`config.mk`:
```
export PLATFORM = asap7
export DESIGN_NAME = issue_queue_flat
export DESIGN_NICKNAME = d
export VERILOG_FILES = /design/src/rtl/issue_queue_pkg.sv /design/src/rtl/issue_queue_if.sv /design/src/rtl/issue_queue.sv /design/src/flat_wrapper.sv
export SDC_FILE = /design/constraint.sdc
export NUM_CORES = 1
export LEC_CHECK = 0
export BUFFER_PORTS_ARGS = -buffer_cell BUFx2_ASAP7_75t_R
export CAP_MARGIN = 5
export CORE_MARGIN = 2.5
export CORE_UTILIZATION = 45
export CORNER = WC
export DETAILED_ROUTE_END_ITERATION = 10
export GPL_TIMING_DRIVEN = 0
export PLACE_DENSITY = 0.72
export SYNTH_ARGS = -nofsm -noshare
export SYNTH_HDL_FRONTEND = slang
export SYNTH_SLANG_ARGS = --single-unit
```
`constraint.sdc`:
```
# times in ps, capacitances in fF
create_clock -name clk -period 630 [get_ports clk]
set_input_delay 63 -clock clk [delete_from_list [all_inputs] [get_ports clk]]
set_output_delay 63 -clock clk [all_outputs]
set_load 3 [all_outputs]
```
`src/rtl/issue_queue_pkg.sv`:
```
// Shared types and sizing for the decode-to-dispatch instruction queue.
// PC_set is the decoded instruction bundle passed between pipeline stages.
package issue_queue_pkg;

    localparam int IQ_DEPTH = 8;
    localparam int IQ_PTR_W = $clog2(IQ_DEPTH);

    typedef struct packed {
        logic [31:0] pc;
        logic [31:0] inst;
        logic        o_valid;
    } PC_set;

endpackage

```
`src/rtl/issue_queue_if.sv`:
```
// Handshake bundle between decode/dispatch (master) and the issue queue (slave).
interface issue_queue_if;
    import issue_queue_pkg::*;

    logic        flush;
    logic        stall;
    PC_set       i_set1;
    PC_set       i_set2;
    logic [1:0]  i_valid;
    logic        o_full;
    logic [1:0]  i_usingNUM;
    PC_set       o_set1;
    PC_set       o_set2;
    logic [1:0]  o_is_valid;

    modport master (
        output flush, stall, i_set1, i_set2, i_valid, i_usingNUM,
        input  o_full, o_set1, o_set2, o_is_valid
    );

    modport slave (
        input  flush, stall, i_set1, i_set2, i_valid, i_usingNUM,
        output o_full, o_set1, o_set2, o_is_valid
    );

endinterface

```
`src/rtl/issue_queue.sv`:
```
// Dual-write, dual-read circular buffer decoupling decode from issue dispatch.
// Pushes are all-or-nothing against a registered full flag; pops are clamped to occupancy.
module issue_queue
    import issue_queue_pkg::*;
#(
    parameter int DEPTH = IQ_DEPTH
) (
    input  logic         clk,
    input  logic         rstn,
    issue_queue_if.slave iq
);

    localparam int PW = $clog2(DEPTH);
    localparam int CW = PW + 1;

    PC_set          mem [DEPTH];
    logic [PW-1:0]  head;
    logic [PW-1:0]  tail;
    logic [CW-1:0]  count;
    logic [1:0]     wr_n;
    logic [1:0]     rd_n;
    logic           full;
    PC_set          first_set;

    // Full looks only at registered count so decode's hold signal stays off the pop path.
    assign full = (count > CW'(DEPTH - 2));

    always_comb begin
        wr_n      = 2'd0;
        first_set = iq.i_valid[1] ? iq.i_set1 : iq.i_set2;
        if (!full) begin
            wr_n = {1'b0, iq.i_valid[1]} + {1'b0, iq.i_valid[0]};
        end
    end

    always_comb begin
        rd_n = 2'd0;
        if (!iq.stall && (iq.i_usingNUM != 2'd3)) begin
            if (CW'(iq.i_usingNUM) > count) begin
                rd_n = count[1:0];
            end else begin
                rd_n = iq.i_usingNUM;
            end
        end
    end

    always_ff @(posedge clk or negedge rstn) begin
        if (!rstn) begin
            head  <= '0;
            tail  <= '0;
            count <= '0;
        end else if (iq.flush) begin
            head  <= '0;
            tail  <= '0;
            count <= '0;
        end else begin
            head  <= head + PW'(rd_n);
            tail  <= tail + PW'(wr_n);
            count <= count + CW'(wr_n) - CW'(rd_n);
        end
    end

    // Storage is deliberately left unreset; occupancy alone decides what is valid.
    always_ff @(posedge clk) begin
        if (!iq.flush && (wr_n != 2'd0)) begin
            mem[tail] <= first_set;
            if (wr_n == 2'd2) begin
                mem[tail + PW'(1)] <= iq.i_set2;
            end
        end
    end

    always_comb begin
        iq.o_set1         = mem[head];
        iq.o_set2         = mem[head + PW'(1)];
        iq.o_is_valid     = {(count >= CW'(1)), (count >= CW'(2))};
        iq.o_set1.o_valid = iq.o_is_valid[1];
        iq.o_set2.o_valid = iq.o_is_valid[0];
        iq.o_full         = full;
    end

endmodule

```
`src/flat_wrapper.sv`:
```
// flat-port wrapper written by rule: the top's interface ports become plain ports
module issue_queue_flat import issue_queue_pkg::*;
#(
    parameter int DEPTH = IQ_DEPTH
)
  (clk, rstn, iq_flush, iq_stall, iq_i_set1, iq_i_set2, iq_i_valid, iq_i_usingNUM, iq_o_full, iq_o_set1, iq_o_set2, iq_o_is_valid);
  issue_queue_if iq_i ();
  input  logic clk;
  input  logic rstn;
  input wire logic [$bits(iq_i.flush)-1:0] iq_flush;
  input wire logic [$bits(iq_i.stall)-1:0] iq_stall;
  input wire logic [$bits(iq_i.i_set1)-1:0] iq_i_set1;
  input wire logic [$bits(iq_i.i_set2)-1:0] iq_i_set2;
  input wire logic [$bits(iq_i.i_valid)-1:0] iq_i_valid;
  input wire logic [$bits(iq_i.i_usingNUM)-1:0] iq_i_usingNUM;
  output wire logic [$bits(iq_i.o_full)-1:0] iq_o_full;
  output wire logic [$bits(iq_i.o_set1)-1:0] iq_o_set1;
  output wire logic [$bits(iq_i.o_set2)-1:0] iq_o_set2;
  output wire logic [$bits(iq_i.o_is_valid)-1:0] iq_o_is_valid;
  assign iq_i.flush = iq_flush;
  assign iq_i.stall = iq_stall;
  assign iq_i.i_set1 = iq_i_set1;
  assign iq_i.i_set2 = iq_i_set2;
  assign iq_i.i_valid = iq_i_valid;
  assign iq_i.i_usingNUM = iq_i_usingNUM;
  assign iq_o_full = iq_i.o_full;
  assign iq_o_set1 = iq_i.o_set1;
  assign iq_o_set2 = iq_i.o_set2;
  assign iq_o_is_valid = iq_i.o_is_valid;
  issue_queue #(.DEPTH(DEPTH)) u_core (.clk(clk), .rstn(rstn), .iq(iq_i));
endmodule
```
`asap7_excerpts/config.mk`:
```
# Some lines of asap7/config.mk
# A value set with ?= is a default, which the design's own settings replace.
export DONT_USE_CELLS          = *x1p*_ASAP7* *xp*_ASAP7*
export DONT_USE_CELLS          += SDF* ICG*
export PLACE_DENSITY ?= 0.60
export MIN_ROUTING_LAYER       ?= M2
export MIN_CLK_ROUTING_LAYER   ?= M4
export MAX_ROUTING_LAYER       ?= M7
```
`asap7_excerpts/tech.lef`:
```
# Some lines of asap7/lef/asap7_tech_1x_201209.lef
LAYER M2
  TYPE ROUTING ;
  DIRECTION HORIZONTAL ;
  WIDTH 0.018 ;
  PITCH 0.045 0.036 ;
END M2
LAYER M3
  TYPE ROUTING ;
  DIRECTION VERTICAL ;
  PITCH 0.036 ;
  WIDTH 0.018 ;
END M3
LAYER M4
  TYPE ROUTING ;
  DIRECTION HORIZONTAL ;
  PITCH 0.048 ;
  WIDTH 0.024 ;
END M4
LAYER M5
  TYPE ROUTING ;
  DIRECTION VERTICAL ;
  PITCH 0.048 ;
  WIDTH 0.024 ;
END M5
LAYER M6
  TYPE ROUTING ;
  DIRECTION HORIZONTAL ;
  PITCH 0.064 ;
  WIDTH 0.032 ;
END M6
LAYER M7
  TYPE ROUTING ;
  DIRECTION VERTICAL ;
  PITCH 0.064 ;
  WIDTH 0.032 ;
  TYPE ROUTING ;
  DIRECTION VERTICAL ;
END M7
# Some lines of asap7/lef/asap7sc7p5t_28_R_1x_220121a.lef
SITE asap7sc7p5t
  CLASS CORE ;
  SIZE 0.054 BY 0.270 ;
END asap7sc7p5t
```
`asap7_excerpts/setRC.tcl`:
```
# Some lines of asap7/setRC.tcl
# Resistance in kohm and capacitance in fF, per um of wire. Final timing uses extracted values instead.
set_layer_rc -layer M2 -resistance 4.62311E-02 -capacitance 1.84542E-01
set_layer_rc -layer M3 -resistance 3.63251E-02 -capacitance 1.53955E-01
set_layer_rc -layer M4 -resistance 2.03083E-02 -capacitance 1.89434E-01
set_layer_rc -layer M5 -resistance 1.93005E-02 -capacitance 1.71593E-01
set_layer_rc -layer M6 -resistance 1.18619E-02 -capacitance 1.76146E-01
set_layer_rc -layer M7 -resistance 1.25311E-02 -capacitance 1.47030E-01
set_wire_rc -signal -resistance 3.23151E-02 -capacitance 1.73323E-01
set_wire_rc -clock -resistance 5.13971E-02 -capacitance 1.44549E-01
```
`asap7_excerpts/cells.lib`:
```
/* Parts of the Liberty data used for synthesis and timing (excerpt, values as in the source). It
   holds, for a selection of cell families, the type with the most instances after synthesis of the
   first run. It also covers part of the worst setup path after layout of the first run. Delay
   tables are given for some arcs of that path. Further tables are examples, with their first few
   index points only. Units and nominal conditions, the same in each file, are given once. Other
   cells, attributes and tables are omitted. */
/* asap7/lib/NLDM/asap7sc7p5t_AO_RVT_SS_nldm_211120.lib.gz */
library (asap7sc7p5t_AO_RVT_SS_nldm_211120) {
  delay_model : table_lookup;
  capacitive_load_unit (1,ff);
  leakage_power_unit : "1pW";
  time_unit : "1ps";
  voltage_unit : "1V";
  nom_temperature : 100;
  nom_voltage : 0.63;
  operating_conditions (PVT_0P63V_100C) {
    process : 1;
    temperature : 100;
    voltage : 0.63;
  }
  cell (AO22x1_ASAP7_75t_R) {
    area : 0.13122;
    leakage_power () {
      value : 1510.12;
    }
    pin (Y) {
      direction : output;
      function : "(A1 * A2) + (B1 * B2)";
    }
    pin (A1) {
      direction : input;
      capacitance : 0.347415;
    }
    pin (A2) {
      direction : input;
      capacitance : 0.380679;
    }
    pin (B1) {
      direction : input;
      capacitance : 0.36981;
    }
    pin (B2) {
      direction : input;
      capacitance : 0.395381;
    }
  }
}
/* asap7/lib/NLDM/asap7sc7p5t_INVBUF_RVT_SS_nldm_220122.lib.gz */
library (asap7sc7p5t_INVBUF_RVT_SS_nldm_211120) {
  lu_table_template (delay_template_7x7_x1) {
    variable_1 : input_net_transition;
    variable_2 : total_output_net_capacitance;
  }
  cell (BUFx6f_ASAP7_75t_R) {
    area : 0.1458;
    pin (Y) {
      direction : output;
      function : "A";
      timing () {
        related_pin : "A";
        timing_sense : positive_unate;
        timing_type : combinational;
        cell_fall (delay_template_7x7_x1) {
          index_1 ("5, 10, 20, 40, 80, 160, 320");
          index_2 ("2.88, 5.76, 11.52, 23.04, 46.08, 92.16, 184.32");
          values ( \
            "23.4347, 26.8166, 32.4494, 42.4492, 61.4884, 99.0754, 174.014", \
            "25.3251, 28.6431, 34.2268, 44.2316, 63.2571, 100.827, 175.808", \
            "28.8082, 32.1925, 37.8381, 47.8333, 66.8814, 104.484, 179.415", \
            "35.6888, 39.0962, 44.7122, 54.6717, 73.7153, 111.175, 186.126", \
            "45.8207, 49.4843, 55.4354, 65.6246, 84.6795, 122.125, 197.015", \
            "59.1864, 63.2342, 69.599, 80.1976, 99.4632, 136.81, 211.456", \
            "76.2117, 80.7925, 87.8708, 99.0524, 118.571, 156.154, 230.7" \
          );
        }
      }
    }
    pin (A) {
      direction : input;
      capacitance : 1.11924;
    }
  }
  cell (INVx1_ASAP7_75t_R) {
    area : 0.04374;
    leakage_power () {
      value : 707.158;
    }
    pin (Y) {
      direction : output;
      function : "!A";
    }
    pin (A) {
      direction : input;
      capacitance : 0.578766;
    }
  }
}
/* asap7/lib/NLDM/asap7sc7p5t_SEQ_RVT_SS_nldm_220123.lib */
library (asap7sc7p5t_SEQ_RVT_SS_nldm_220123) {
  power_lut_template (passive_power_template_7x1) {
    variable_1 : input_transition_time;
  }
  cell (DFFHQNx1_ASAP7_75t_R) {
    area : 0.2916;
    leakage_power () {
      value : 3148.24;
    }
    pin (QN) {
      direction : output;
      function : "IQN";
    }
    pin (CLK) {
      direction : input;
      capacitance : 0.446638;
      internal_power () {
        when : "(!D * !QN)";
        fall_power (passive_power_template_7x1) {
          index_1 ("5, 10");
          values ( \
            "0.451302, 0.449199" \
          );
        }
      }
    }
    pin (D) {
      direction : input;
      capacitance : 0.524726;
    }
    ff (IQN,IQNN) {
      clocked_on : "CLK";
      next_state : "!D";
    }
  }
}
/* asap7/lib/NLDM/asap7sc7p5t_SIMPLE_RVT_SS_nldm_211120.lib.gz */
library (asap7sc7p5t_SIMPLE_RVT_SS_nldm_211120) {
  lu_table_template (delay_template_7x7_x1) {
    variable_1 : input_net_transition;
    variable_2 : total_output_net_capacitance;
  }
  cell (OR3x1_ASAP7_75t_R) {
    area : 0.08748;
    pin (Y) {
      direction : output;
      function : "(A) + (B) + (C)";
      timing () {
        related_pin : "B";
        timing_sense : positive_unate;
        timing_type : combinational;
        cell_fall (delay_template_7x7_x1) {
          index_1 ("5, 10, 20, 40, 80, 160, 320");
          index_2 ("0.72, 1.44, 2.88, 5.76, 11.52, 23.04, 46.08");
          values ( \
            "42.4077, 47.9222, 56.9502, 72.4398, 101.04, 156.972, 268.35", \
            "43.5176, 49.032, 58.0555, 73.559, 102.169, 158.074, 269.471", \
            "45.6194, 51.1394, 60.1678, 75.676, 104.29, 160.214, 271.598", \
            "49.9718, 55.5064, 64.4964, 80.0209, 108.62, 164.55, 275.939", \
            "57.4705, 63.2275, 72.5394, 88.192, 116.881, 172.776, 284.184", \
            "68.266, 74.3146, 83.9435, 100.062, 129.31, 185.488, 296.961", \
            "84.5039, 91.0734, 101.278, 117.925, 147.395, 203.894, 316.015" \
          );
        }
      }
    }
    pin (A) {
      direction : input;
      capacitance : 0.549179;
    }
    pin (B) {
      direction : input;
      capacitance : 0.510903;
    }
    pin (C) {
      direction : input;
      capacitance : 0.511424;
    }
  }
}
```
# The excerpt's cells in the synthesized netlist of the first run
# lib_cell count area_um2
set synth_cell_usage {}
lappend synth_cell_usage {INVx1 526 23.007}
lappend synth_cell_usage {DFFHQNx1 512 149.299}
lappend synth_cell_usage {AO22x1 512 67.185}
lappend synth_cell_usage {OR3x1 129 11.285}
lappend synth_cell_usage {BUFx6f 19 2.770}
lappend synth_cell_usage {{types not in the excerpt (29)} 1993 194.074}
lappend synth_cell_usage {total 3691 447.621}

# Slew, load and delay along the final worst setup path of the first run
# With extracted wires. A load is pins plus wire; the timer also models wire resistance, so a delay can differ from the table's value at that load.
dict set report layout_path_start {
  kind {register to output}
  launch_clk_at_ps 155.2
}
# lib_cell arc edge_in_out input_wire_delay_ps input_transition_ps fanout load_fF cell_delay_ps out_arrival_ps
set layout_arcs {}
lappend layout_arcs {DFFASRHQNx1 CLK->QN rise->fall 0.0 23.9 1 2.26 104.6 259.8}
lappend layout_arcs {BUFx6f A->Y fall->fall 0.3 54.5 6 7.86 44.6 304.8}
lappend layout_arcs {BUFx3 A->Y fall->fall 0.6 22.5 10 17.35 57.0 362.4}
lappend layout_arcs {BUFx4f A->Y fall->fall 5.9 72.2 10 9.03 55.1 423.4}
lappend layout_arcs {OA211x2 A2->Y fall->fall 2.4 34.6 1 0.55 52.9 478.8}
lappend layout_arcs {OR3x1 B->Y fall->fall 0.0 19.8 1 1.52 51.5 530.3}
lappend layout_arcs {OA21x2 B->Y fall->fall 0.2 27.8 1 1.11 32.0 562.5}
lappend layout_arcs {BUFx2 A->Y fall->fall 0.2 16.7 1 3.87 38.9 601.6}
dict set report layout_capture {
  arrival_time_ps 602.2
  required_ps 567.0
  slack_ps -35.2
}

==> results of run 1 <==
[metrics by stage]
step / utilization, % / area [um2] / setup slack [ps] / std cells
finish: 51.5 / 508 / -35.2 / 4409
floorplan: - / 448 / 30.9 / 3700
detailed placement: 48.3 / 476 / -2.06 / 4259
global placement: 48.3 / 476 / -2.18 / 4259
global route: 51.5 / 508 / -46.1 / 4409
CTS: 51.3 / 506 / -32.1 / 4408
[layer usage]
metal / global-route usage, % / vias up
M4: 5.92 / 558
M5: 4.46 / 8
M3: 27.0 / 3759
M2: 28.8 / 21200
M1: - / 13800
M7: 0 / -
M6: 0 / 0
[cells by family (layout without fill, tap and decap cells)]
| kind of cell | after synthesis | after routing | share of synthesized area, % |
|---|---|---|---|
| simple gates | 575 | 575 | 11.3 |
| buf+inv | 866 | 1284 | 11.4 |
| fa+ha+maj | 4 | 4 | 0.182 |
| compound gates | 1715 | 1715 | 42.6 |
| other cells | 1 | 10 | 0.00977 |
| flops | 522 | 522 | 34.2 |
| xor+xnor | 8 | 8 | 0.287 |
[repair_timing]
item | in CTS | in global routing
endpoints found under the hold margin | 532 | 0
setup buffers | 7 | 0
pin swaps | 1 | 4
hold buffers | 85 | 0
gates resized for setup | 330 | 62
gates cloned | 0 | 1
setup endpoints to repair | 129 | 129
[how the worst max path moves through the flow]
stage | from | to | slack, ps | cells past startpoint
5_1_grt | u_core.head[1] | iq_o_set2[57] | -46 | 8
3_3_place_gp | u_core.count[0] | u_core.count[2] | -2 | 9
4_1_cts | u_core.head[2] | iq_o_set2[12] | -32 | 7
2_1_floorplan | u_core.count[1] | u_core.count[2] | 31 | 9
3_5_place_dp | u_core.count[0] | u_core.count[2] | -2 | 9
6_report | u_core.head[2] | iq_o_set2[12] | -35 | 7
[flip-flops by register name, summed over array words and instances, names as in the netlist]
register	flops
u_core.tail	3
u_core.count	4
u_core.head	3
u_core.mem	512
[critical path: cells and delay by family (launching register included)]
| kind | cells | cell delay (ps) |
|---|---|---|
| buffers and inverters | 4 | 196 |
| flip-flops | 1 | 105 |
| AO/OA/AOI/OAI | 2 | 85 |
| AND/OR/NAND/NOR | 1 | 52 |
[cell type report]
| type | count | area [um2] | area share (%) |
|---|---|---|---|
| multi-input combinational | 2302 | 244 | 48.0 |
| buffer | 338 | 35.6 | 7.02 |
| tie | 10 | 0.437 | 0.0861 |
| timing repair buffer | 361 | 29.4 | 5.78 |
| tap | 291 | 8.49 | 1.67 |
| clock inverter | 15 | 1.75 | 0.344 |
| clock buffer | 42 | 12.3 | 2.42 |
| sequential | 522 | 153 | 30.1 |
| inverter | 528 | 23.2 | 4.57 |
[layout by cell type (no fill, tap or decap), types with 18 or more instances in the layout]
cell	n
AO21x2	418
BUFx3	97
DFFHQNx1	512
AND2x2	72
OR3x1	129
NAND2x1	263
BUFx16f	28
BUFx2	446
OA211x2	324
BUFx12f	21
BUFx6f	95
AO32x1	18
AO21x1	308
INVx1	525
OA21x2	129
NOR2x1	75
BUFx4f	42
AO22x1	512
[report_power, final]
part	total [W]	internal, W	switching [W]	leakage, nW
Sequential	0.00153	0.00136	0.000176	1480
Combinational	0.00186	0.00101	0.000850	5140
Clock	0.000638	0.000338	0.000300	288
Total	0.00404	0.00270	0.00133	6900
==> results_tabular.tex, run 1 <==
\begin{tabular}{lr}
\hline
Metric & Value \\
\hline
\multicolumn{2}{l}{\textbf{Die}} \\
Area of the die & 1340 um2 \\
Core footprint & slightly below 1000 um2 \\
Initial Util & between 40\% and 50\% \\
Horiz. Die Dim & 36.5 um \\
Vert. Die Dim & 36.5 um \\
Ports placed on the boundary & about 270 \\
Rows & approximately 120 \\
\multicolumn{2}{l}{\textbf{Clock network}} \\
Root Buffer & BUFx8 \\
Clk sink count & approximately 520 \\
Worst-skew pair later-pin latency & 156 ps \\
Bufs on Longest Clock Path & 3 \\
TritonCTS clock tree & done \\
Number of clock buffers inserted by TritonCTS & 31 \\
Number of H-tree branching levels & 1 \\
Clock-pin slew reported for the worst setup and hold paths after clock tree synthesis & a little under 30 ps \\
\multicolumn{2}{l}{\textbf{Yosys}} \\
Flip-flop cell with the highest count after synthesis & DFFHQNx1 \\
Leading cell type by number of instances after synthesis & INVx1 \\
Async set-or-reset flop fraction in the synthesized netlist & between 1.5 and 2\% \\
Mean cell area of the mapped netlist & $\sim$0.12 um2 \\
Seq cells post-synth & roughly 520 \\
Synth cell types & 34 \\
Portion of synthesized cell area occupied by the leading cell type & 33.4\% \\
Proportion of synthesized chip area in sequential cells & around a third \\
Post-synthesis cell count & between 3k and 4k \\
Top cells by count, synth & 526 x INVx1, 512 x AO22x1, 512 x DFFHQNx1 \\
Mapped cell area & 448 um2 \\
Leading cell types by total area after synthesis & DFFHQNx1 33\%, AO22x1 15\%, AO21x2 9.5\%, OA211x2 8.4\%, AO21x1 6.0\% \\
YS warnings & 1 \\
Library cell occupying the most area in the post-synthesis netlist & DFFHQNx1 \\
\multicolumn{2}{l}{\textbf{Worst hold path}} \\
Hold path start & iq\_i\_set2[52] \\
Destination of the worst hold path & u\_core.mem[4][52] \\
Worst hold path cell count & 4 \\
Worst hold-check path type & in -> reg \\
\multicolumn{2}{l}{\textbf{Global route}} \\
Overall global routing resource usage & $\sim$14\% \\
Overflow left after global routing & 0 \\
Wire length of the first global-routing pass & approximately 22000 um \\
Pin count of the biggest net entering global routing & 24 \\
Via count of the first global-routing pass & between 30k and 40k \\
\multicolumn{2}{l}{\textbf{STA}} \\
Worst-case clock skew & between 20 and 25 ps \\
Slew @ Worst Pin & between 200 and 250 ps \\
RSZ-0062 raised after global routing & true \\
Final Critical Period & $\sim$670 ps \\
Share of the clock period used by the worst path after layout & 106\% \\
Final max-slew violation count & 0 \\
Setup violators final & between 100 and 150 \\
Minimum hold slack & roughly 4.2 ps \\
Final hold viol count & 0 \\
Total negative slack & -3273 ps \\
Worst-case setup margin in the final layout & -35.2 ps \\
Relative max-transition margin & between 20\% and 30\% \\
F\_max & 1500 MHz \\
\multicolumn{2}{l}{\textbf{Cells and area}} \\
Antenna diodes & 0 \\
Filler Cell Count & 5235 \\
Post-layout net count & around 4.2k \\
Relative area change from synthesis to final layout & 13.5\% \\
Share of final-layout standard cells stronger than drive strength 1 & between 40\% and 50\% \\
\multicolumn{2}{l}{\textbf{Route}} \\
M4 WL post-DR & 2710 um \\
Max Used Layer & M6 \\
Routed WL per cell & roughly 3.6 um \\
Count of antenna-violating nets left after detailed routing & 0 \\
Count of unresolved DRC violations after routing & 0 \\
Routed length on M2 & about 5100 um \\
DR pass1 iterations & 4 \\
WL final & 16000 um \\
Vias after detailed routing & slightly below 40k \\
M3 Routed Length & 7430 um \\
Via-per-instance ratio & approximately 9 \\
Starting DRT DRC Count & $\sim$950 \\
\multicolumn{2}{l}{\textbf{Critical path}} \\
Startpoint of the lowest-slack register-to-register path & u\_core.count[0] \\
Critical path required time & $\sim$570 ps \\
Critical path start-end classification & reg -> out \\
Worst path slowest cell & DFFASRHQNx1 \\
Worst setup EP type & output port \\
Arrival time at the worst endpoint & 602 ps \\
Kind of start point of the critical path & register \\
FF-to-FF path depth & 9 \\
Cells along the critical path & BUFx6f -> BUFx3 -> BUFx4f -> OA211x2 -> OR3x1 -> OA21x2 -> BUFx2 \\
Critical Path Fanout Max & 10 \\
Worst-case register-to-register setup slack & -8 ps \\
Reg2reg end & u\_core.count[2] \\
Worst path max stage delay & approximately 100 ps \\
\multicolumn{2}{l}{\textbf{Placement}} \\
I/O Buffers & 268 \\
Placed wire-length estimate after detailed placement & 11100 um \\
RePlAce Congestion & roughly 0.63 \\
\multicolumn{2}{l}{\textbf{Status}} \\
Status & finished with violations \\
Violations in the final reports & setup timing \\
\multicolumn{2}{l}{\textbf{Power}} \\
Power per cell area & just under 8000 nW/um2 \\
Leakage power total & just under 7000 nW \\
Total power consumption of the routed design & slightly above 0.004 W \\
Maximum resistive drop on vdd & a little over 4 mV \\
\multicolumn{2}{l}{\textbf{Job}} \\
Number of max-cap violations & 0 \\
\hline
\end{tabular}
No activity file was read; power rests on OpenSTA's default activity.
==> run 2: changes to the inputs <==
clock period = 640 ps   (was 630 ps; I/O delays follow)
==> results_tabular.tex, run 2 (same netlist as run 1, synthesis figures left out) <==
\begin{tabular}{lr}
\hline
Metric & Value \\
\hline
\multicolumn{2}{l}{\textbf{Status}} \\
Status & finished with violations \\
Violations in the final reports & setup timing \\
\multicolumn{2}{l}{\textbf{Clock network}} \\
Number of H-tree branching levels & 1 \\
Root Buffer & BUFx8 \\
Clock-pin slew reported for the worst setup and hold paths after clock tree synthesis & 26 ps \\
Number of clock buffers inserted by TritonCTS & 31 \\
Clk sink count & $\sim$520 \\
Worst-skew pair later-pin latency & 158 ps \\
Bufs on Longest Clock Path & 3 \\
TritonCTS clock tree & done \\
\multicolumn{2}{l}{\textbf{Route}} \\
Count of antenna-violating nets left after detailed routing & 0 \\
WL final & 16000 um \\
Vias after detailed routing & 39.1k \\
Count of unresolved DRC violations after routing & 0 \\
DR pass1 iterations & 5 \\
M4 WL post-DR & between 2000 and 3000 um \\
Via-per-instance ratio & 8.89 \\
Starting DRT DRC Count & 1025 \\
Routed length on M2 & about 5000 um \\
Routed WL per cell & roughly 3.6 um \\
M3 Routed Length & about 7400 um \\
\multicolumn{2}{l}{\textbf{STA}} \\
Total negative slack & -2485 ps \\
Slew @ Worst Pin & approximately 240 ps \\
Share of the clock period used by the worst path after layout & 105\% \\
Worst-case setup margin in the final layout & -29.2 ps \\
Relative max-transition margin & between 20\% and 30\% \\
Final hold viol count & 0 \\
Final max-slew violation count & 0 \\
Setup violators final & between 100 and 150 \\
Final Critical Period & about 670 ps \\
RSZ-0062 raised after global routing & true \\
Worst-case clock skew & between 20 and 25 ps \\
F\_max & between 1000 and 1500 MHz \\
\multicolumn{2}{l}{\textbf{Cells and area}} \\
Filler Cell Count & 5246 \\
Largest register by flop count & u\_core.mem \\
Share of final-layout standard cells stronger than drive strength 1 & 41.9\% \\
Antenna diodes & 0 \\
Leading cell type in the layout, fill and taps excluded & INVx1 \\
Relative area change from synthesis to final layout & 13.3\% \\
Leading registers by flop count & u\_core.mem: 512 flops, u\_core.count: 4 flops \\
Count of non-filler cells in the finished layout & 4404 \\
Area occupied by multi-input gates & around 240 um2 \\
Post-layout net count & 4231 \\
Flip-flop count of the largest register after layout & 512 \\
Top library cells by usage in the layout, fill and taps aside & 525 x INVx1, 512 x AO22x1, 512 x DFFHQNx1, 452 x BUFx2, 418 x AO21x2 \\
Final Util & 51.4\% \\
Reg area & about 150 um2 \\
\multicolumn{2}{l}{\textbf{Global route}} \\
Wire length of the first global-routing pass & between 20000 and 25000 um \\
Pin count of the biggest net entering global routing & 24 \\
Overall global routing resource usage & a little over an eighth \\
Overflow left after global routing & 0 \\
Via count of the first global-routing pass & around 34k \\
\multicolumn{2}{l}{\textbf{Critical path}} \\
Worst setup EP type & output port \\
Arrival time at the worst endpoint & 605 ps \\
Kind of start point of the critical path & register \\
Critical path required time & 576 ps \\
Critical Path Fanout Max & 10 \\
Critical path start-end classification & reg -> out \\
\multicolumn{2}{l}{\textbf{Die}} \\
Ports placed on the boundary & approximately 270 \\
Horiz. Die Dim & roughly 37 um \\
Core footprint & a little under 1000 um2 \\
Initial Util & 45.4\% \\
Rows & 116 \\
Area of the die & approximately 1300 um2 \\
Vert. Die Dim & $\sim$37 um \\
\multicolumn{2}{l}{\textbf{Power}} \\
Leakage power total & $\sim$6900 nW \\
Total power consumption of the routed design & $\sim$0.0040 W \\
Maximum resistive drop on vdd & about 4.0 mV \\
Power per cell area & 7830 nW/um2 \\
\multicolumn{2}{l}{\textbf{Placement}} \\
RePlAce Congestion & roughly 0.63 \\
I/O Buffers & $\sim$270 \\
Placed wire-length estimate after detailed placement & 11100 um \\
Post-placement setup slack & between 7 and 8 ps \\
Cells after DPL & about 4.3k \\
\multicolumn{2}{l}{\textbf{Job}} \\
Number of max-cap violations & 0 \\
\multicolumn{2}{l}{\textbf{Worst hold path}} \\
Worst hold-check path type & in -> reg \\
\hline
\end{tabular}
[run 2: path summary, 6_finish.rpt]
kind	startpoint	slack, ps	to	cells after the start
min in group asynchronous	rstn	20	u_core.tail[0]	6
setup / recovery	u_core.head[2]	-29	iq_o_set1[57]	8
hold / removal	iq_i_set2[52]	6	u_core.mem[3][52]	4
hold reg to reg	u_core.mem[4][63]	93	u_core.mem[4][63]	1
setup reg to reg	u_core.count[0]	4	u_core.count[2]	9
max in group asynchronous	rstn	581	u_core.count[1]	6
[run 2: layout make-up]
cell class              count  area share (%)
plain buffers             338            6.98
clock buffers              42            2.42
clock inverters            15           0.345
inverters                 528            4.58
multi-input cells        2302            48.1
flip-flops and latches    522            30.2
well taps                 291            1.67
tie cells                  10          0.0862
repair buffers            356            5.68
[run 2: what timing repair did]
action,in CTS,in global routing
hold endpoints to repair,532,0
setup buffers,7,0
hold buffers,81,0
setup endpoints to repair,128,129
pin swaps,1,8
resized for setup,335,45
[run 2: critical path, stage by stage, from the launching register on]
cell         delay, ps
DFFASRHQNx1        105
BUFx6f              45
BUFx12f             33
BUFx12f             38
BUFx6f              40
OA211x2             52
OR3x1               46
OA21x2              34
BUFx2               41
[run 2: metrics by stage]
step / hold slack, ps / cell area (um2)
2_1_floorplan: 35.8 / 448
3_3_place_gp: 74.0 / 476
3_5_place_dp: 74.2 / 476
4_1_cts: 0.120 / 505
5_1_grt: 2.37 / 507
6_report: 6.42 / 507
[run 2: routing by layer]
layer,share of wire [%],global-route usage (%),up-vias
M7,0,0,-
M6,0.031,0,0
M5,5.2,4.41,10
M4,17,5.94,560
M3,46,27.0,3777
M2,31,28.8,21000
M1,-,-,13800
[run 2: report_power, final]
part / leakage (nW) / switching (W) / total [W] / internal (W)
combinational: 5110 / 0.000836 / 0.00183 / 0.000990
clock: 288 / 0.000294 / 0.000627 / 0.000333
sequential: 1480 / 0.000173 / 0.00151 / 0.00134
